This run uses the ASAP7 PDK with modified .lib files. The gates' delay, capacitance and power values were changed, so the results differ from those of the original ASAP7. The other PDK files (.lef, .gds, wire RC) are unchanged.

File: src/rtl/avalon_arb_pkg.sv
// Shared types and helpers for the Avalon-MM round-robin arbiter.
//   arb_state_t  : arbiter FSM states
//   TIMEOUT_DATA : read data returned on a watchdog-forced completion
//   rr_pick      : one-hot round-robin pick over up to MAX_MASTERS requesters
package avalon_arb_pkg;

    typedef enum logic [1:0] {IDLE, BUSY, LOCKED} arb_state_t;

    localparam int          MAX_MASTERS  = 8;
    localparam logic [31:0] TIMEOUT_DATA = 32'hDEADBEEF;

    // Scans req starting at ptr and wrapping modulo n. The result is the
    // rotate / find-first / unrotate pick, written as a wrapped index walk.
    // Bits at or above n are never set.
    function automatic logic [MAX_MASTERS-1:0] rr_pick(
        input logic [MAX_MASTERS-1:0] req,
        input logic [2:0]             ptr,
        input int                     n
    );
        logic [MAX_MASTERS-1:0] gnt;
        logic                   found;
        logic [3:0]             idx;
        gnt   = '0;
        found = 1'b0;
        for (int k = 0; k < MAX_MASTERS; k++) begin
            idx = {1'b0, ptr} + 4'(k);
            if (idx >= 4'(n)) idx = idx - 4'(n);
            if (k < n && !found && req[idx[2:0]]) begin
                gnt[idx[2:0]] = 1'b1;
                found         = 1'b1;
            end
        end
        return gnt;
    endfunction

endpackage

File: src/rtl/rr_priority_picker.sv
// Combinational round-robin picker.
//   req   : per-master request vector
//   ptr   : index holding highest priority this round
//   grant : one-hot pick, zero when nothing requests
module rr_priority_picker
    import avalon_arb_pkg::*;
#(
    parameter int N = 2
) (
    input  logic [N-1:0] req,
    input  logic [2:0]   ptr,
    output logic [N-1:0] grant
);

    logic [MAX_MASTERS-1:0] req_ext;
    logic [MAX_MASTERS-1:0] gnt_ext;
    logic                   unused_hi;

    always_comb begin
        req_ext        = '0;
        req_ext[N-1:0] = req;
        gnt_ext        = rr_pick(req_ext, ptr, N);
        grant          = gnt_ext[N-1:0];
    end

    // Bits above N are always zero.
    assign unused_hi = ^gnt_ext;

endmodule

File: src/rtl/avalon_mm_arbiter.sv
// Round-robin arbiter sharing one Avalon-MM slave port between N_MASTERS
// masters, one transfer per grant, with LOCK for atomic sequences.
//   CLK, RST                   : clock, async active-high reset
//   M_* (packed, master i at slice i) : master-side request/response
//   S_*                        : slave-side port, muxed from the owner
//   GRANT                      : one-hot current owner, zero when idle
// Optional: define AVALON_ARB_TIMEOUT_EN to add a waitrequest watchdog and
// the TIMEOUT_ERR output.
module avalon_mm_arbiter
    import avalon_arb_pkg::*;
#(
    parameter int N_MASTERS      = 2,
    parameter int ADDR_W         = 32,
    parameter int DATA_W         = 32,
    parameter int TIMEOUT_CYCLES = 1024
) (
    input  logic                        CLK,
    input  logic                        RST,
    input  logic [N_MASTERS*ADDR_W-1:0] M_ADDRESS,
    input  logic [N_MASTERS*DATA_W-1:0] M_WRITEDATA,
    input  logic [N_MASTERS-1:0]        M_READ,
    input  logic [N_MASTERS-1:0]        M_WRITE,
    input  logic [N_MASTERS-1:0]        M_LOCK,
    output logic [N_MASTERS-1:0]        M_WAITREQUEST,
    output logic [DATA_W-1:0]           M_READDATA,
    output logic [ADDR_W-1:0]           S_ADDRESS,
    output logic [DATA_W-1:0]           S_WRITEDATA,
    output logic                        S_READ,
    output logic                        S_WRITE,
    output logic                        S_BEGINTRANSFER,
    output logic                        S_LOCK,
    input  logic                        S_WAITREQUEST,
    input  logic [DATA_W-1:0]           S_READDATA,
    output logic [N_MASTERS-1:0]        GRANT
`ifdef AVALON_ARB_TIMEOUT_EN
    ,
    output logic                        TIMEOUT_ERR
`endif
);

    arb_state_t           state_q, state_d;
    logic [N_MASTERS-1:0] grant_q, grant_d;
    logic [2:0]           ptr_q, ptr_d;
    logic                 first_q, first_d;   // first BUSY cycle of a transfer

    logic [N_MASTERS-1:0] req, pick;
    logic [ADDR_W-1:0]    g_addr;
    logic [DATA_W-1:0]    g_wdata;
    logic                 g_rd, g_wr, g_lock, g_req;
    logic [2:0]           g_idx, ptr_next;
    logic                 busy, done_ok, done, timeout;

    assign req = M_READ | M_WRITE;

    rr_priority_picker #(.N(N_MASTERS)) u_pick (
        .req   (req),
        .ptr   (ptr_q),
        .grant (pick)
    );

    // Owner's signals; all zero when nobody holds the grant.
    always_comb begin
        g_addr  = '0;
        g_wdata = '0;
        g_rd    = 1'b0;
        g_wr    = 1'b0;
        g_lock  = 1'b0;
        g_idx   = '0;
        for (int i = 0; i < N_MASTERS; i++) begin
            if (grant_q[i]) begin
                g_addr  = M_ADDRESS[i*ADDR_W +: ADDR_W];
                g_wdata = M_WRITEDATA[i*DATA_W +: DATA_W];
                g_rd    = M_READ[i];
                g_wr    = M_WRITE[i];
                g_lock  = M_LOCK[i];
                g_idx   = 3'(i);
            end
        end
    end

    assign busy     = (state_q == BUSY);
    assign g_req    = g_rd | g_wr;
    assign done_ok  = busy & g_req & ~S_WAITREQUEST;
    assign done     = done_ok | timeout;
    assign ptr_next = (g_idx == 3'(N_MASTERS - 1)) ? 3'd0 : g_idx + 3'd1;

`ifdef AVALON_ARB_TIMEOUT_EN
    localparam int CNT_W = $clog2(TIMEOUT_CYCLES + 1);
    logic [CNT_W-1:0] cnt_q, cnt_d, cnt_cur;

    // Stall count restarts on every BEGINTRANSFER cycle.
    always_comb begin
        cnt_cur = first_q ? '0 : cnt_q;
        timeout = busy & g_req & S_WAITREQUEST &
                  (cnt_cur == CNT_W'(TIMEOUT_CYCLES - 1));
        cnt_d   = (busy & S_WAITREQUEST) ? cnt_cur + 1'b1 : '0;
    end

    always_ff @(posedge CLK or posedge RST) begin
        if (RST) cnt_q <= '0;
        else     cnt_q <= cnt_d;
    end

    assign TIMEOUT_ERR = timeout;
`else
    localparam int unused_timeout_cycles = TIMEOUT_CYCLES;
    assign timeout = 1'b0;
`endif

    // Slave side: driven only while a transfer is in BUSY. Both commands
    // high is treated as a read.
    assign S_ADDRESS       = busy ? g_addr  : '0;
    assign S_WRITEDATA     = busy ? g_wdata : '0;
    assign S_READ          = busy & g_rd;
    assign S_WRITE         = busy & g_wr & ~g_rd;
    assign S_BEGINTRANSFER = busy & first_q;
    assign S_LOCK          = g_lock;
    assign GRANT           = grant_q;

    // Everyone stalls except the owner on its completion cycle.
    assign M_WAITREQUEST = ~(grant_q & {N_MASTERS{done}});
    assign M_READDATA    = timeout ? DATA_W'(TIMEOUT_DATA) :
                           busy    ? S_READDATA : '0;

    always_comb begin
        state_d = state_q;
        grant_d = grant_q;
        ptr_d   = ptr_q;
        first_d = 1'b0;
        case (state_q)
            IDLE: begin
                if (|req) begin
                    grant_d = pick;
                    state_d = BUSY;
                    first_d = 1'b1;
                end
            end
            BUSY: begin
                if (!g_req) begin
                    // Owner withdrew mid-transfer: drop it, no rr update.
                    state_d = IDLE;
                    grant_d = '0;
                end else if (timeout || (done_ok && !g_lock)) begin
                    state_d = IDLE;
                    grant_d = '0;
                    ptr_d   = ptr_next;
                end else if (done_ok) begin
                    state_d = LOCKED;
                end
            end
            LOCKED: begin
                if (|(req & grant_q)) begin
                    state_d = BUSY;
                    first_d = 1'b1;
                end else if (!g_lock) begin
                    state_d = IDLE;
                    grant_d = '0;
                    ptr_d   = ptr_next;
                end
            end
            default: begin
                state_d = IDLE;
                grant_d = '0;
            end
        endcase
    end

    always_ff @(posedge CLK or posedge RST) begin
        if (RST) begin
            state_q <= IDLE;
            grant_q <= '0;
            ptr_q   <= '0;
            first_q <= 1'b0;
        end else begin
            state_q <= state_d;
            grant_q <= grant_d;
            ptr_q   <= ptr_d;
            first_q <= first_d;
        end
    end

endmodule

File: config.mk
export PLATFORM = asap7
export DESIGN_NAME = avalon_mm_arbiter
export DESIGN_NICKNAME = d
export VERILOG_FILES = /design/src/rtl/avalon_arb_pkg.sv /design/src/rtl/rr_priority_picker.sv /design/src/rtl/avalon_mm_arbiter.sv
export SDC_FILE = /design/constraint.sdc
export NUM_CORES = 1
export LEC_CHECK = 0
export BC_NLDM_LIB_FILES = /design/modified/asap7sc7p5t_AO_RVT_FF_nldm_211120.lib /design/modified/asap7sc7p5t_INVBUF_RVT_FF_nldm_220122.lib /design/modified/asap7sc7p5t_OA_RVT_FF_nldm_211120.lib /design/modified/asap7sc7p5t_SIMPLE_RVT_FF_nldm_211120.lib /design/modified/asap7sc7p5t_SEQ_RVT_FF_nldm_220123.lib
export BUFFER_PORTS_ARGS = -buffer_cell BUFx2_ASAP7_75t_R
export CAP_MARGIN = 0
export CORE_ASPECT_RATIO = 0.7
export CORE_MARGIN = 1
export CORE_UTILIZATION = 31
export CORNER = BC
export DETAILED_ROUTE_END_ITERATION = 6
export GPL_TIMING_DRIVEN = 0
export PLACE_DENSITY = 0.86
export SLEW_MARGIN = 0
export SYNTH_ARGS = -nofsm -noshare
export SYNTH_HDL_FRONTEND = slang
export SYNTH_SLANG_ARGS = --single-unit
export TNS_END_PERCENT = 30
File: constraint.sdc
# times in ps, capacitances in fF
create_clock -name CLK -period 120 [get_ports CLK]
set_input_delay 12 -clock CLK [delete_from_list [all_inputs] [get_ports CLK]]
set_output_delay 12 -clock CLK [all_outputs]
set_load 5 [all_outputs]
File: asap7_excerpts/config.mk
# Excerpt of asap7/config.mk
# A value set with ?= is a default, which the design's own settings replace.
export DONT_USE_CELLS          = *x1p*_ASAP7* *xp*_ASAP7*
export DONT_USE_CELLS          += SDF* ICG*
export IO_PLACER_H             ?= M4
export IO_PLACER_V             ?= M5
export PLACE_DENSITY ?= 0.60
export MIN_ROUTING_LAYER       ?= M2
export MIN_CLK_ROUTING_LAYER   ?= M4
export MAX_ROUTING_LAYER       ?= M7
File: asap7_excerpts/tech.lef
# Excerpt of asap7/lef/asap7_tech_1x_201209.lef
LAYER M1
  TYPE ROUTING ;
  DIRECTION VERTICAL ;
  PITCH 0.036 ;
  WIDTH 0.018 ;
END M1
LAYER M2
  TYPE ROUTING ;
  DIRECTION HORIZONTAL ;
  WIDTH 0.018 ;
  PITCH 0.045 0.036 ;
END M2
LAYER M3
  TYPE ROUTING ;
  DIRECTION VERTICAL ;
  PITCH 0.036 ;
  WIDTH 0.018 ;
END M3
LAYER M4
  TYPE ROUTING ;
  DIRECTION HORIZONTAL ;
  PITCH 0.048 ;
  WIDTH 0.024 ;
END M4
LAYER M5
  TYPE ROUTING ;
  DIRECTION VERTICAL ;
  PITCH 0.048 ;
  WIDTH 0.024 ;
END M5
LAYER M6
  TYPE ROUTING ;
  DIRECTION HORIZONTAL ;
  PITCH 0.064 ;
  WIDTH 0.032 ;
END M6
LAYER M7
  TYPE ROUTING ;
  DIRECTION VERTICAL ;
  PITCH 0.064 ;
  WIDTH 0.032 ;
  TYPE ROUTING ;
  DIRECTION VERTICAL ;
END M7
# Excerpt of asap7/lef/asap7sc7p5t_28_R_1x_220121a.lef
SITE asap7sc7p5t
  CLASS CORE ;
  SIZE 0.054 BY 0.270 ;
END asap7sc7p5t
File: asap7_excerpts/setRC.tcl
# Excerpt of asap7/setRC.tcl
# kohm/um and fF/um, for estimates until the routed wires are extracted.
set_layer_rc -layer M2 -resistance 4.62311E-02 -capacitance 1.84542E-01
set_layer_rc -layer M3 -resistance 3.63251E-02 -capacitance 1.53955E-01
set_layer_rc -layer M4 -resistance 2.03083E-02 -capacitance 1.89434E-01
set_layer_rc -layer M5 -resistance 1.93005E-02 -capacitance 1.71593E-01
set_layer_rc -layer M6 -resistance 1.18619E-02 -capacitance 1.76146E-01
set_layer_rc -layer M7 -resistance 1.25311E-02 -capacitance 1.47030E-01
set_wire_rc -signal -resistance 3.23151E-02 -capacitance 1.73323E-01
set_wire_rc -clock -resistance 5.13971E-02 -capacitance 1.44549E-01
File: asap7_excerpts/modified/cells.lib
/* Modified .lib (not the original ASAP7 values) */
/* An excerpt, not the whole library; the values are the modified ones that the flow read. It holds,
   for a selection of cell families, the type with the most instances after synthesis of the first
   run. Some cells of the worst setup path after layout of the first run are included. Some of that
   path's arcs have their delay table, with only the index points near the path's slews and loads.
   Of an arc's conditions, only those that set its delay on the path are kept. Further tables are
   examples, with their first few index points only. All files have the units and conditions of the
   first. Other cells, attributes and tables are omitted. */
/* /design/modified/asap7sc7p5t_AO_RVT_FF_nldm_211120.lib (modified) */
library (asap7sc7p5t_AO_RVT_FF_nldm_211120) {
  delay_model : table_lookup;
  capacitive_load_unit (1,ff);
  leakage_power_unit : "1pW";
  time_unit : "1ps";
  voltage_unit : "1V";
  input_threshold_pct_fall : 50;
  input_threshold_pct_rise : 50;
  nom_voltage : 0.77;
  output_threshold_pct_fall : 50;
  output_threshold_pct_rise : 50;
  slew_lower_threshold_pct_fall : 10;
  slew_lower_threshold_pct_rise : 10;
  slew_upper_threshold_pct_fall : 90;
  slew_upper_threshold_pct_rise : 90;
  lu_table_template (delay_template_7x7_x1) {
    variable_1 : input_net_transition;
    variable_2 : total_output_net_capacitance;
  }
  power_lut_template (power_template_7x7_x1) {
    variable_1 : input_transition_time;
    variable_2 : total_output_net_capacitance;
  }
  cell (AO22x1_ASAP7_75t_R) {
    area : 0.13122;
    leakage_power () {
      value : 118.598;
    }
    pin (Y) {
      direction : output;
      function : "(A1 * A2) + (B1 * B2)";
      max_capacitance : 46.08;
      timing () {
        related_pin : "A1";
        timing_sense : positive_unate;
        timing_type : combinational;
        cell_rise (delay_template_7x7_x1) {
          index_1 ("5, 10");
          index_2 ("0.72, 1.44, 2.88");
          values ( \
            "12.6308, 14.6506, 18.1358", \
            "13.4134, 15.4306, 18.9157" \
          );
        }
      }
      internal_power () {
        related_pin : "B2";
        when : "(!A1 * !A2 * B1)";
        rise_power (power_template_7x7_x1) {
          index_1 ("5, 10");
          index_2 ("0.72, 1.44, 2.88");
          values ( \
            "0.238267, 0.24801, 0.25858", \
            "0.230183, 0.239357, 0.250055" \
          );
        }
      }
    }
    pin (A1) {
      direction : input;
      capacitance : 0.444179;
      rise_capacitance : 0.444179;
      fall_capacitance : 0.443929;
    }
    pin (A2) {
      direction : input;
      capacitance : 0.48267;
      rise_capacitance : 0.476744;
      fall_capacitance : 0.48267;
    }
    pin (B1) {
      direction : input;
      capacitance : 0.47025;
      rise_capacitance : 0.47025;
      fall_capacitance : 0.464695;
    }
    pin (B2) {
      direction : input;
      capacitance : 0.498758;
      rise_capacitance : 0.498758;
      fall_capacitance : 0.498141;
    }
  }
}
/* /design/modified/asap7sc7p5t_INVBUF_RVT_FF_nldm_220122.lib (modified) */
library (asap7sc7p5t_INVBUF_RVT_FF_nldm_211120) {
  lu_table_template (delay_template_7x7_x1) {
    variable_1 : input_net_transition;
    variable_2 : total_output_net_capacitance;
  }
  cell (BUFx2_ASAP7_75t_R) {
    area : 0.0729;
    leakage_power () {
      value : 160.041;
    }
    pin (Y) {
      direction : output;
      function : "A";
      max_capacitance : 92.16;
    }
    pin (A) {
      direction : input;
      capacitance : 0.600124;
      rise_capacitance : 0.600124;
      fall_capacitance : 0.599774;
    }
  }
  cell (BUFx6f_ASAP7_75t_R) {
    area : 0.1458;
    pin (Y) {
      direction : output;
      function : "A";
      max_capacitance : 184.32;
      timing () {
        related_pin : "A";
        timing_sense : positive_unate;
        timing_type : combinational;
        cell_fall (delay_template_7x7_x1) {
          index_1 ("5, 10, 20");
          index_2 ("2.88, 5.76");
          values ( \
            "7.11388, 8.10873", \
            "8.15271, 9.1403", \
            "10.0288, 11.0317" \
          );
        }
      }
    }
    pin (A) {
      direction : input;
      capacitance : 1.38649;
      rise_capacitance : 1.38649;
      fall_capacitance : 1.3828;
    }
  }
  cell (INVx1_ASAP7_75t_R) {
    area : 0.04374;
    leakage_power () {
      value : 75.3434;
    }
    pin (Y) {
      direction : output;
      function : "!A";
      max_capacitance : 46.08;
    }
    pin (A) {
      direction : input;
      capacitance : 0.587996;
      rise_capacitance : 0.587963;
      fall_capacitance : 0.587996;
    }
  }
  cell (INVx2_ASAP7_75t_R) {
    area : 0.05832;
    pin (Y) {
      direction : output;
      function : "!A";
      max_capacitance : 92.16;
      timing () {
        related_pin : "A";
        timing_sense : negative_unate;
        timing_type : combinational;
        cell_fall (delay_template_7x7_x1) {
          index_1 ("5, 10");
          index_2 ("1.44, 2.88");
          values ( \
            "3.75838, 5.21171", \
            "4.69468, 6.46822" \
          );
        }
      }
    }
    pin (A) {
      direction : input;
      capacitance : 1.13559;
      rise_capacitance : 1.13476;
      fall_capacitance : 1.13559;
    }
  }
}
/* /design/modified/asap7sc7p5t_OA_RVT_FF_nldm_211120.lib (modified) */
library (asap7sc7p5t_OA_RVT_FF_nldm_211120) {
  lu_table_template (delay_template_7x7_x1) {
    variable_1 : input_net_transition;
    variable_2 : total_output_net_capacitance;
  }
  cell (OA211x2_ASAP7_75t_R) {
    area : 0.11664;
    leakage_power () {
      value : 245.01;
    }
    pin (Y) {
      direction : output;
      function : "(A1 * B * C) + (A2 * B * C)";
      max_capacitance : 92.16;
      timing () {
        related_pin : "C";
        timing_sense : positive_unate;
        timing_type : combinational;
        when : "(A1 * !A2 * B)";
        cell_rise (delay_template_7x7_x1) {
          index_1 ("5, 10, 20");
          index_2 ("1.44, 2.88");
          values ( \
            "11.5046, 13.147", \
            "11.9502, 13.5923", \
            "12.7245, 14.358" \
          );
        }
      }
    }
    pin (A1) {
      direction : input;
      capacitance : 0.400463;
      rise_capacitance : 0.397113;
      fall_capacitance : 0.400463;
    }
    pin (A2) {
      direction : input;
      capacitance : 0.42211;
      rise_capacitance : 0.42185;
      fall_capacitance : 0.42211;
    }
    pin (B) {
      direction : input;
      capacitance : 0.323393;
      rise_capacitance : 0.323393;
      fall_capacitance : 0.318415;
    }
    pin (C) {
      direction : input;
      capacitance : 0.330973;
      rise_capacitance : 0.330973;
      fall_capacitance : 0.324965;
    }
  }
}
/* /design/modified/asap7sc7p5t_SIMPLE_RVT_FF_nldm_211120.lib (modified) */
library (asap7sc7p5t_SIMPLE_RVT_FF_nldm_250407) {
  lu_table_template (delay_template_7x7) {
    variable_1 : input_net_transition;
    variable_2 : total_output_net_capacitance;
  }
  power_lut_template (power_template_7x7) {
    variable_1 : input_transition_time;
    variable_2 : total_output_net_capacitance;
  }
  cell (AND2x2_ASAP7_75t_R) {
    area : 0.08748;
    cell_leakage_power : 192.832;
    leakage_power () {
      value : 192.832;
    }
    pin (Y) {
      direction : output;
      function : "(A * B)";
      max_capacitance : 92.16;
      timing () {
        related_pin : "A";
        timing_sense : positive_unate;
        timing_type : combinational;
        cell_rise (delay_template_7x7) {
          index_1 ("5, 10, 20");
          index_2 ("1.44, 2.88");
          values ( \
            "7.6231, 8.9284", \
            "8.13192, 9.43597", \
            "9.03999, 10.351" \
          );
        }
      }
      internal_power () {
        related_pin : "B";
        rise_power (power_template_7x7) {
          index_1 ("5, 10, 20");
          index_2 ("1.44, 2.88");
          values ( \
            "0.958607, 0.990618", \
            "0.944112, 0.972093", \
            "0.92587, 0.943177" \
          );
        }
      }
    }
    pin (A) {
      direction : input;
      capacitance : 0.492008;
      rise_capacitance : 0.492008;
      fall_capacitance : 0.482185;
    }
    pin (B) {
      direction : input;
      capacitance : 0.502;
      rise_capacitance : 0.501241;
      fall_capacitance : 0.502;
    }
  }
  cell (NAND2x1_ASAP7_75t_R) {
    area : 0.08748;
    cell_leakage_power : 172.334;
    leakage_power () {
      value : 172.334;
    }
    pin (Y) {
      direction : output;
      function : "(!A) + (!B)";
      max_capacitance : 46.08;
      timing () {
        related_pin : "A";
        timing_sense : negative_unate;
        timing_type : combinational;
        cell_rise (delay_template_7x7) {
          index_1 ("5, 10");
          index_2 ("0.72, 1.44");
          values ( \
            "5.89375, 7.41547", \
            "7.13942, 8.67023" \
          );
        }
      }
    }
    pin (A) {
      direction : input;
      capacitance : 1.13293;
      rise_capacitance : 1.13293;
      fall_capacitance : 1.09758;
    }
    pin (B) {
      direction : input;
      capacitance : 1.13458;
      rise_capacitance : 1.13289;
      fall_capacitance : 1.13458;
    }
  }
  cell (NOR2x2_ASAP7_75t_R) {
    area : 0.1458;
    cell_leakage_power : 101.841;
    leakage_power () {
      value : 101.841;
    }
    pin (Y) {
      direction : output;
      function : "(!A * !B)";
      max_capacitance : 92.16;
      timing () {
        related_pin : "A";
        timing_sense : negative_unate;
        timing_type : combinational;
        cell_rise (delay_template_7x7) {
          index_1 ("5, 10");
          index_2 ("1.44, 2.88, 5.76");
          values ( \
            "6.21503, 7.96969, 11.3958", \
            "7.30866, 9.12439, 12.5714" \
          );
        }
      }
    }
    pin (A) {
      direction : input;
      capacitance : 1.70773;
      rise_capacitance : 1.65141;
      fall_capacitance : 1.70773;
    }
    pin (B) {
      direction : input;
      capacitance : 1.80353;
      rise_capacitance : 1.80353;
      fall_capacitance : 1.80011;
    }
  }
  cell (OR3x1_ASAP7_75t_R) {
    area : 0.08748;
    cell_leakage_power : 118.675;
    leakage_power () {
      value : 118.675;
    }
    pin (Y) {
      direction : output;
      function : "(A) + (B) + (C)";
      max_capacitance : 46.08;
      timing () {
        related_pin : "A";
        timing_sense : positive_unate;
        timing_type : combinational;
        cell_fall (delay_template_7x7) {
          index_1 ("5, 10");
          index_2 ("0.72, 1.44, 2.88");
          values ( \
            "13.6793, 15.6283, 18.8606", \
            "14.6153, 16.5569, 19.7942" \
          );
        }
      }
    }
    pin (A) {
      direction : input;
      capacitance : 0.660232;
      rise_capacitance : 0.660232;
      fall_capacitance : 0.658992;
    }
    pin (B) {
      direction : input;
      capacitance : 0.619319;
      rise_capacitance : 0.607475;
      fall_capacitance : 0.619319;
    }
    pin (C) {
      direction : input;
      capacitance : 0.652731;
      rise_capacitance : 0.639495;
      fall_capacitance : 0.652731;
    }
  }
  cell (TIEHIx1_ASAP7_75t_R) {
    area : 0.04374;
    cell_leakage_power : 1.50483;
    leakage_power () {
      value : 1.50483;
    }
    pin (H) {
      direction : output;
      function : "1";
    }
  }
}
/* /design/modified/asap7sc7p5t_SEQ_RVT_FF_nldm_220123.lib (modified) */
library (asap7sc7p5t_SEQ_RVT_FF_nldm_220123) {
  lu_table_template (delay_template_7x7) {
    variable_1 : input_net_transition;
    variable_2 : total_output_net_capacitance;
  }
  power_lut_template (passive_power_template_7x1) {
    variable_1 : input_transition_time;
  }
  cell (DFFASRHQNx1_ASAP7_75t_R) {
    area : 0.37908;
    leakage_power () {
      value : 331.768;
    }
    pin (QN) {
      direction : output;
      function : "IQN";
      max_capacitance : 46.08;
      timing () {
        related_pin : "CLK";
        timing_sense : non_unate;
        timing_type : rising_edge;
        cell_fall (delay_template_7x7) {
          index_1 ("5, 10");
          index_2 ("1.44, 2.88");
          values ( \
            "36.801, 42.5485", \
            "38.1999, 43.948" \
          );
        }
      }
    }
    pin (CLK) {
      direction : input;
      capacitance : 0.432711;
      rise_capacitance : 0.432711;
      fall_capacitance : 0.432544;
      internal_power () {
        when : "(!D * !RESETN * !SETN * !QN)";
        rise_power (passive_power_template_7x1) {
          index_1 ("5, 10");
          values ( \
            "0.36126, 0.356033" \
          );
        }
      }
    }
    pin (D) {
      direction : input;
      capacitance : 0.536149;
      rise_capacitance : 0.536149;
      fall_capacitance : 0.533639;
    }
    pin (RESETN) {
      direction : input;
      capacitance : 0.690502;
      rise_capacitance : 0.690502;
      fall_capacitance : 0.688261;
    }
    pin (SETN) {
      direction : input;
      capacitance : 1.00144;
      rise_capacitance : 0.999415;
      fall_capacitance : 1.00144;
    }
    ff (IQN,IQNN) {
      clear : "!SETN";
      clocked_on : "CLK";
      next_state : "!D";
      preset : "!RESETN";
    }
  }
}
# results with the modified .lib
=== The excerpt's cells in the synthesized netlist of the first run ===
{| class="wikitable"
|+ Instances and area
! cell type !! number !! area of all instances (um^2)
|-
| AND2x2 || 66 || 5.774
|-
| AO22x1 || 64 || 8.398
|-
| BUFx2 || 28 || 2.041
|-
| DFFASRHQNx1 || 6 || 2.274
|-
| OR3x1 || 5 || 0.437
|-
| INVx1 || 5 || 0.219
|-
| OA211x2 || 4 || 0.467
|-
| NOR2x2 || 3 || 0.437
|-
| NAND2x1 || 2 || 0.175
|-
| INVx2 || 2 || 0.117
|-
| BUFx6f || 1 || 0.146
|-
| TIEHIx1 || 1 || 0.044
|-
| types not in the excerpt (18) || 62 || 5.847
|-
| total || 249 || 26.375
|}

=== Slew, load and delay along the final worst setup path of the first run ===
Loads are pin plus wire capacitance. Wire resistance can move a delay away from a plain table lookup.

* Path type: register to output
* Launch clock arrival: 19.8 ps

{| class="wikitable"
|+ Arcs
! cell type !! pins !! edge in and out !! input wire delay (ps) !! slew at the input (ps) !! output load (fF) !! cell delay (ps) !! arrival at the output (ps)
|-
| DFFASRHQNx1 || CLK -> QN || rise -> fall || 0.0 || 4.9 || 1.75 || 37.9 || 57.8
|-
| BUFx3 || A -> Y || fall -> fall || 0.2 || 19.2 || 5.17 || 12.0 || 70.0
|-
| BUFx6f || A -> Y || fall -> fall || 0.9 || 8.5 || 3.23 || 7.8 || 78.7
|-
| OAI21x1 || B -> Y || fall -> rise || 0.5 || 4.2 || 0.48 || 2.3 || 81.4
|-
| OA211x2 || C -> Y || rise -> rise || 0.0 || 5.5 || 2.58 || 12.7 || 94.2
|-
| INVx2 || A -> Y || rise -> fall || 0.4 || 8.1 || 1.55 || 4.4 || 99.0
|-
| OR3x1 || A -> Y || fall -> fall || 0.1 || 5.1 || 1.01 || 14.5 || 113.6
|-
| BUFx3 || A -> Y || fall -> fall || 0.1 || 7.6 || 5.30 || 10.0 || 123.6
|}

* Arrival: 124.3 ps
* Required time: 108.0 ps
* Path slack: -16.3 ps

# results with the modified .lib
==> results of run 1 <==
## cells in the mapped netlist, types with 2 or more instances
library cell and instances:
DFFASRHQNx1 6, BUFx3 2, BUFx2 28, NAND2x1 2
NOR2x1 2, AO21x2 2, OR3x1 5, AND4x1 3
OA211x2 4, AO21x1 3, AND2x2 66, AND3x1 35
AO22x1 64, OAI21x1 3, AOI21x1 2, INVx2 2
NOR2x2 3, INVx1 5
## layer usage
metal	up-vias	GRT usage [%]	wire (um)
M1	1515	-	-
M4	227	5.12	181
M5	0	9.26	186
M7	-	0	0
M2	1934	23.2	423
M6	0	0	0
M3	437	23.9	634
## layout by cell type (no fill, tap or decap), types with 3 or more instances in the layout
cell type,instances
AND2x2,64
AND2x4,4
AND3x1,35
AND4x1,3
AO21x1,3
AO22x1,36
AO22x2,28
BUFx2,174
BUFx3,53
BUFx4,3
BUFx4f,5
BUFx6f,94
DFFASRHQNx1,6
INVx1,4
NOR2x2,3
OA211x2,4
OAI21x1,3
OR3x1,5
TIEHIx1,6
## worst min-delay path: stages
cell	delay, ps
BUFx2	6
BUFx2	7
INVx1	12
## registers in the layout, summed over array words and instances (netlist names)
register,flops
GRANT,2
first_q,1
ptr_q,1
state_q,2
## timing repair
| item | CTS | global route |
|---|---|---|
| hold buffers | 1 | 0 |
| endpoints found under the hold margin | 6 | 0 |
| gates cloned | 4 | 7 |
| resized for setup | 268 | 95 |
| pin swaps | 41 | 27 |
| setup buffers | 14 | 0 |
| setup endpoints to repair | 105 | 105 |
## power by group through the flow
stage | Combinational [W] | Clock (W) | Sequential (W)
floorplan | 0.00258 | 0 | 0.000164
global placement | 0.00333 | 0 | 0.000169
detailed placement | 0.00336 | 0 | 0.000171
CTS | 0.00431 | 0.0000900 | 0.000154
global route | 0.00478 | 0.0000931 | 0.000155
finish | 0.00468 | 0.0000891 | 0.000154
## final timing paths
check                                      from                      to  slack (ps)  depth (start not counted)
max                        GRANT[1]$_DFFE_PP0P_        M_WAITREQUEST[1]         -16                          7
min                                         RST    ptr_q[0]$_DFFE_PP0P_         0.9                          3
max reg2reg                GRANT[1]$_DFFE_PP0P_    ptr_q[0]$_DFFE_PP0P_          -8                          7
min reg2reg                ptr_q[0]$_DFFE_PP0P_    GRANT[1]$_DFFE_PP0P_          51                          3
max in group asynchronous                   RST    GRANT[1]$_DFFE_PP0P_         111                          3
min in group CLK                  S_WAITREQUEST  state_q[0]$_DFFE_PP0P_           3                          2
## through the flow
step / total power (W) / hold WS [ps] / area (um2)
after global placement: 0.00350 / 17.3 / 48.2
after floorplan: 0.00274 / 9.59 / 26.7
after detailed placement: 0.00353 / 17.3 / 48.2
final: 0.00492 / 0.857 / 58.9
after global routing: 0.00503 / 1.36 / 58.9
after CTS: 0.00455 / 0.932 / 56.5
## cells by family after synthesis
family                 after synthesis
flip-flops                           6
other                                1
AND/OR/NAND/NOR                    121
buffers and inverters               40
AO/OA/AOI/OAI                       81
## cell type report
cell class | instances | area (um2) | share of cell area, %
plain buffers | 30 | 3.88 | 6.58
clock buffers | 3 | 0.306 | 0.520
inverters | 9 | 0.583 | 0.990
multi-input cells | 203 | 22.0 | 37.3
flip-flops and latches | 6 | 2.27 | 3.86
well taps | 56 | 1.63 | 2.77
tie cells | 6 | 0.262 | 0.446
repair buffers | 297 | 28.0 | 47.5
==> results.cfg, run 1 <==
[outcome]
status = complete, but fails checks
violations = negative setup slack

[synthesis]
synth-compound-area-share_pct = 39.0
synth_top_area_share_pct = 31.8
synth_top_area_cell = AO22x1
synth_cell_types = 30
synth_flop_cell = DFFASRHQNx1
async_flop_share_pct = 100
syn_avg_cell_area_um2 = 0.106
synth_xor_area_share_pct = 0
synth_comb_area_leader = simple AND/OR/NAND/NOR gates
syn_inst = 249
ys_warn_count = 1
synth_seq_cells = 6
synth-simple-area-share_pct = 41.4
synth.area.top_cells = AO22x1 (32%), AND2x2 (22%), AND3x1 (12%)
syn_area_um2 = 26.4
yosysSeqAreaShare_pct = 8.62
synth_fa_ha_area_share_pct = 0

[placed_design]
hpwl_mm = 1.10
pre_cts_ws_ps = -15.4
gp_congestion = 0.562
place_inst = 582
port_buffers = 272

[timing]
setup_tns_ps = -1083
fmax_mhz = 7340
worst_slew_margin_rel_pct = 89.9
setup_ws_ps = -16.3
tightest_slew_ps = 32.3
fin_worst_skew_ps = 0.399
finalHoldViolCount = 0
setup_viol = 105
drv_slew = 0
min_period_ps = 136
rsz0062_at_grt = true
period_share_pct = 114

[cells_and_area]
area_delta_synth_final_pct = 123
drive_above_1_share_pct = 80.0
fin_nets = 725
fillCellCount = 387
final_cell_count_no_fill = 610
antenna_cells = 0
fin_util_pct = 71.1

[cts]
cts.htree.levels = 1
clock_tree.root_cell = BUFx4
cts_buffers = 3
clk_pin_slew_worst_paths_ps = 5
clock_path_buffers = 2
cts_tree = built
clock-sinks = 6
clock_latency_ps = 20

[floorplanning]
rows = 28
dieWidth_um = 13.0
die_area_um2 = 127
core_um2 = 82.9
start_util_pct = 31.8
pin_count = 273
die_height_um = 9.72

[setup_path]
critPathKind = reg -> out
worstSetupEndpointType = primary output
crit_fanout = 4
path_cells = BUFx3 > BUFx6f > OAI21x1 > OA211x2 > INVx2 > OR3x1 > BUFx3
path_delay_family = flip-flops
cpMaxStageDelayCell = DFFASRHQNx1
cp.required_ps = 108
slowest_delay_ps = 38
cpMostUsedCell = BUFx3
path_buf_inv = 4
worstSetupStartpointType = flip-flop
critPathArrivalTime_ps = 124

[routing]
drc = 0
via_count = 4113
vias_per_cell = 6.74
dr.first_iter.drc_count = 25
ant_nets = 0
wl_mm = 1.43
wl_per_cell_um = 2.34
first_pass_iters = 2

[global_routing]
grt_max_degree = 11
grt_use_total_pct = 12.5
grt_pass1_vias = 4060
grt_pass1_wl_mm = 2.03
grt-ovfl-total = 0

[power]
power_density_mw_per_mm2 = 83500
pwr-share-seq_pct = 3.1
p_comb_share_pct = 95.1
p_int_w = 0.00300
ir_drop_v = 0.0350
p_clk_share_pct = 1.8
p_sw_w = 0.00192
power_leakage_nw = 83.1
p_sw_share_pct = 39.0

[job]
drv_cap = 0

[hold_path]
hold_path.class = in -> async
Note: power is estimated with default switching activity, not from simulation.
==> inputs of run 2 (changes only) <==
- CORE_ASPECT_RATIO: 0.7 -> 0.6
# results with the modified .lib
==> run 2 against run 1 <==
Net effect:
- the flow still finishes with violations (negative setup slack)
- clock-buffer cell count is the same
- die area grew 0.50%
- critical path depth shrank 1
- via count shrank 2.0%
- flip-flop and latch count is the same
- global-route usage shrank 0.14 points
- register-to-register slack lost 2 ps
- highest routed layer unchanged
- largest power group unchanged
- first-iteration DRC count grew 110%
- non-clock buffer count shrank 4
- cell count shrank 1.3%
- core utilization shrank 2.9 points
==> results.cfg, run 2 (same netlist as run 1, synthesis figures left out) <==
[outcome]
status = complete, but fails checks
violations = negative setup slack

[routing]
wl_mm = 1.34
via_count = 4031
ant_nets = 0
drc = 0
first_pass_iters = 3
wl_per_cell_um = 2.23
vias_per_cell = 6.70
dr.first_iter.drc_count = 52

[cts]
clock_path_buffers = 2
clock-sinks = 6
cts.htree.levels = 1
cts_tree = built
clock_latency_ps = 20
clk_pin_slew_worst_paths_ps = 5
cts_buffers = 3
clock_tree.root_cell = BUFx4

[power]
p_clk_share_pct = 1.9
power_density_mw_per_mm2 = 80500
power_leakage_nw = 79.2
p_total_w = 0.00458
p_comb_share_pct = 94.8
p_sw_w = 0.00184
p_sw_share_pct = 40.1
ir_drop_v = 0.0133
p_int_w = 0.00274
pwr-share-seq_pct = 3.3

[setup_path]
crit_fanout = 10
critPathKind = reg -> out
r2r_setup_slack_ps = -10
path_cells = BUFx3 > AND2x4 > BUFx6f > AO22x1 > AND2x2 > BUFx4f
worstSetupStartpointType = flip-flop
worstSetupEndpointType = primary output
cpMaxStageDelayCell = DFFASRHQNx1
cp.required_ps = 108
slowest_delay_ps = 39
critPathArrivalTime_ps = 123

[timing]
period_share_pct = 113
setup_tns_ps = -944
drv_slew = 0
rsz0062_at_grt = true
setup_ws_ps = -15.4
finalHoldViolCount = 0
setup_viol = 92
fmax_mhz = 7380
worst_slew_margin_rel_pct = 90.7
tightest_slew_ps = 29.8
min_period_ps = 135
fin_worst_skew_ps = 0.305

[placed_design]
place_inst = 578
port_buffers = 272
hpwl_mm = 1.08
gp_congestion = 0.649
dpl_cell_area_um2 = 48.1

[global_routing]
grt_max_degree = 11
grt-ovfl-total = 0
grt_use_total_pct = 12.4
grt_pass1_wl_mm = 2.04
grt_pass1_vias = 3967

[floorplanning]
die_height_um = 9.15
die_area_um2 = 127
rows = 26
core_um2 = 83.4
pin_count = 273
start_util_pct = 31.6
dieWidth_um = 13.9

[cells_and_area]
fin_nets = 721
drive_above_1_share_pct = 75.8
fillCellCount = 409
antenna_cells = 0
layout_commonest_cell = BUFx2
mostFrequentLayoutCells = BUFx2 (184), BUFx6f (78), AND2x2 (64)
area_delta_synth_final_pct = 116
multiInputGateArea_um2 = 21.7
seq_area_um2 = 2.27
final_cell_count_no_fill = 602
final_area_um2 = 56.8

[job]
drv_cap = 0

[hold_path]
hold_path.class = in -> async
run 2: metrics by stage:
| step | worst slack, ps | hold WS [ps] | util (%) |
|---|---|---|---|
| 5_1_grt | -19.2 | 0.962 | 68.2 |
| 6_report | -15.4 | 0.799 | 68.2 |
| 3_3_place_gp | -14.3 | 17.3 | 57.6 |
| 3_5_place_dp | -15.6 | 17.4 | 57.6 |
| 4_1_cts | -15.0 | 1.27 | 66.7 |
| 2_1_floorplan | -7.60 | 9.59 | - |
run 2: repair_timing:
item,in CTS,in global routing
endpoints found under the setup margin,105,104
endpoints found under the hold margin,6,0
pin swaps,42,4
setup buffers,18,0
gates resized for setup,233,56
hold buffers,1,0
cloned,2,1
run 2: power groups by stage:
stage          Combinational (W)  Sequential, W  Clock (W)
3_5_place_dp             0.00336       0.000171          0
3_3_place_gp             0.00334       0.000170          0
5_1_grt                  0.00445       0.000151  0.0000920
2_1_floorplan            0.00258       0.000164          0
6_report                 0.00434       0.000150  0.0000876
4_1_cts                  0.00418       0.000149  0.0000881
run 2: worst max-delay path: cells and delay by family, from the launching register on:
family / cells / cell delay [ps]
AND/OR/NAND/NOR: 2 / 17
buffers and inverters: 3 / 30
flip-flops: 1 / 39
AO/OA/AOI/OAI: 1 / 14
run 2: area by class of cell:
class / count / area share (%)
Timing Repair Buffer: 293 / 47.4
Sequential cell: 6 / 4.00
Clock buffer: 3 / 0.539
Inverter: 9 / 0.949
Tie cell: 6 / 0.462
Tap cell: 52 / 2.67
Buffer: 30 / 5.87
Multi-Input combinational cell: 203 / 38.1
run 2: final timing paths:
kind,start,endpoint,depth (start not counted)
max reg2reg,GRANT[1]$_DFFE_PP0P_,ptr_q[0]$_DFFE_PP0P_,7
min,RST,ptr_q[0]$_DFFE_PP0P_,3
max in group asynchronous,RST,state_q[1]$_DFFE_PP0P_,3
max,GRANT[1]$_DFFE_PP0P_,S_ADDRESS[14],6
min reg2reg,ptr_q[0]$_DFFE_PP0P_,GRANT[1]$_DFFE_PP0P_,3
min in group CLK,S_WAITREQUEST,state_q[0]$_DFFE_PP0P_,2
run 2: routing by layer:
| metal | vias up | wire length, um | global-route usage, % | share of wire [%] |
|---|---|---|---|---|
| M1 | 1507 | - | - | - |
| M2 | 1928 | 438 | 24.5 | 33 |
| M3 | 414 | 569 | 22.5 | 42 |
| M4 | 182 | 189 | 6.64 | 14 |
| M5 | 0 | 144 | 7.17 | 11 |
| M6 | 0 | 0 | 0 | 0 |
| M7 | - | 0 | 0 | 0 |
==> inputs of run 3 (changes only) <==
==> constraint.sdc (replaced) <==
# times in ps, capacitances in fF
create_clock -name CLK -period 120 [get_ports CLK]
set_input_delay 0 -clock CLK [delete_from_list [all_inputs] [get_ports CLK]]
set_output_delay 0 -clock CLK [all_outputs]
set_load 5 [all_outputs]
# results with the modified .lib
==> run 3 against run 2 <==
Net effect:
- the flow still finishes with violations (negative setup slack)
- via count is 1.8% higher
- power is 6.0% lower
- fmax is 7.7% higher
- cell count is 0.50% higher
- routed wire length is 1.5% lower
- flip-flop and latch count stayed put
- largest power group unchanged
- sequential share of layout area is 0.13 points higher
==> results.cfg, run 3 (same netlist as run 1, synthesis figures left out) <==
[cts]
cts_tree = built
clk_pin_slew_worst_paths_ps = 5
clock-sinks = 6
clock_path_buffers = 2
cts_buffers = 3
clock_tree.root_cell = BUFx4
cts.htree.levels = 1
clock_latency_ps = 20

[placed_design]
port_buffers = 272
gp_congestion = 0.649
hpwl_mm = 1.08

[power]
p_total_w = 0.00431
ir_drop_v = 0.0129
power_leakage_nw = 72.6
power_density_mw_per_mm2 = 78200

[setup_path]
cpMostUsedCell = BUFx3
path_delay_family = flip-flops
path_buf_inv = 3
cpMaxStageDelayCell = DFFASRHQNx1
slowest_delay_ps = 43
worstSetupEndpointType = primary output
cp.required_ps = 120
crit_fanout = 5
critPathArrivalTime_ps = 126
critPathKind = reg -> out
worstSetupStartpointType = flip-flop
path_cells = BUFx3 > OAI21x1 > OA211x2 > INVx2 > OR3x1 > BUFx3

[routing]
via_count = 4103
first_pass_iters = 3
drc = 0
wl_mm = 1.32
ant_nets = 0
wl_per_cell_um = 2.19
dr.first_iter.drc_count = 67
vias_per_cell = 6.78

[global_routing]
grt_pass1_vias = 3912
grt_use_total_pct = 11.7
grt_pass1_wl_mm = 1.95
grt-ovfl-total = 0
grt_max_degree = 11

[cells_and_area]
drive_above_1_share_pct = 75.0
antenna_cells = 0
area_delta_synth_final_pct = 109
fin_nets = 724
mostFrequentLayoutCells = BUFx2 (229), AND2x2 (66), AO22x1 (63)
fillCellCount = 396
layout_commonest_cell = BUFx2
fin_util_pct = 66.0

[timing]
fmax_mhz = 7950
hold_ws_ps = 4.36
fin_worst_skew_ps = 0.401
period_share_pct = 105
min_period_ps = 126
tightest_slew_ps = 32.9
setup_viol = 68
finalHoldViolCount = 0
rsz0062_at_grt = true
setup_tns_ps = -207
setup_ws_ps = -5.73
drv_slew = 0
worst_slew_margin_rel_pct = 89.7

[hold_path]
hold_path.class = in -> async

[floorplanning]
pin_count = 273
die_height_um = 9.15
core_um2 = 83.4
start_util_pct = 31.6
rows = 26
dieWidth_um = 13.9
die_area_um2 = 127

[outcome]
violations = negative setup slack
status = complete, but fails checks

[job]
drv_cap = 0
## run 3: cell count changes in the layout (fill, tap and decap cells not counted)
| cell | change |
|---|---|
| AND2x4 | -2 |
| BUFx3 | -33 |
| BUFx2 | +45 |
| AND2x2 | +2 |
| BUFx4f | +24 |
| AO22x1 | +5 |
| AO22x2 | -5 |
| BUFx6f | -33 |
## run 3: cell type report
class                   count  area, um2  area share, %
flip-flops and latches      6       2.27           4.13
well taps                  52       1.52           2.75
plain buffers              29       2.74           4.98
inverters                   9      0.539          0.980
clock buffers               3      0.306          0.556
repair buffers            297       25.9           47.1
multi-input cells         203       21.5           39.0
tie cells                   6      0.262          0.477
## run 3: worst reg2reg max path: stages, from the launching register on
cell and delay, ps:
DFFASRHQNx1 42, INVx3 8, BUFx6f 8, AND3x4 11, OR4x1 19, AO32x1 18, AO21x2 14
## run 3: path summary, 6_finish.rpt
kind,cells after the start,to,slack (ps),start
setup / recovery,6,M_WAITREQUEST[0],-6,GRANT[0]$_DFFE_PP0P_
hold / removal,6,ptr_q[0]$_DFFE_PP0P_,4,RST
setup reg to reg,6,GRANT[1]$_DFFE_PP0P_,-5,GRANT[0]$_DFFE_PP0P_
hold reg to reg,2,ptr_q[0]$_DFFE_PP0P_,47,ptr_q[0]$_DFFE_PP0P_
max in group asynchronous,6,state_q[1]$_DFFE_PP0P_,105,RST
min in group CLK,5,state_q[1]$_DFFE_PP0P_,5,S_WAITREQUEST
## run 3: per-stage QoR
| step | cells | cell area [um2] | setup slack, ps |
|---|---|---|---|
| after floorplan | 254 | 26.7 | -7.60 |
| after global placement | 578 | 48.1 | -12.4 |
| after detailed placement | 578 | 48.1 | -13.1 |
| after CTS | 602 | 51.7 | -6.12 |
| after global routing | 605 | 55.0 | -8.36 |
| final | 605 | 55.0 | -5.73 |
## run 3: where the power goes
group          leakage (nW)  internal [W]  switching [W]  total (W)
clock                 0.420     0.0000637      0.0000248  0.0000884
combinational          71.0       0.00232        0.00174    0.00406
sequential             1.19      0.000129      0.0000257   0.000154
total                  72.6       0.00251        0.00179    0.00431
## run 3: repair_timing
| action | in CTS | in global routing |
|---|---|---|
| setup buffers | 11 | 4 |
| resized for setup | 82 | 121 |
| hold buffers | 10 | 0 |
| setup endpoints to repair | 74 | 101 |
| endpoints found under the hold margin | 9 | 0 |
| pin swaps | 12 | 17 |
| gates cloned | 0 | 1 |
## run 3: per-layer routing
metal	global-route usage (%)	up-vias	part of all wire [%]	wire length [um]
M6	0	0	0	0
M2	23.9	1954	32	422
M1	-	1513	-	-
M3	21.4	462	43	563
M4	5.95	174	15	198
M5	6.51	0	10	137
M7	0	-	0	0
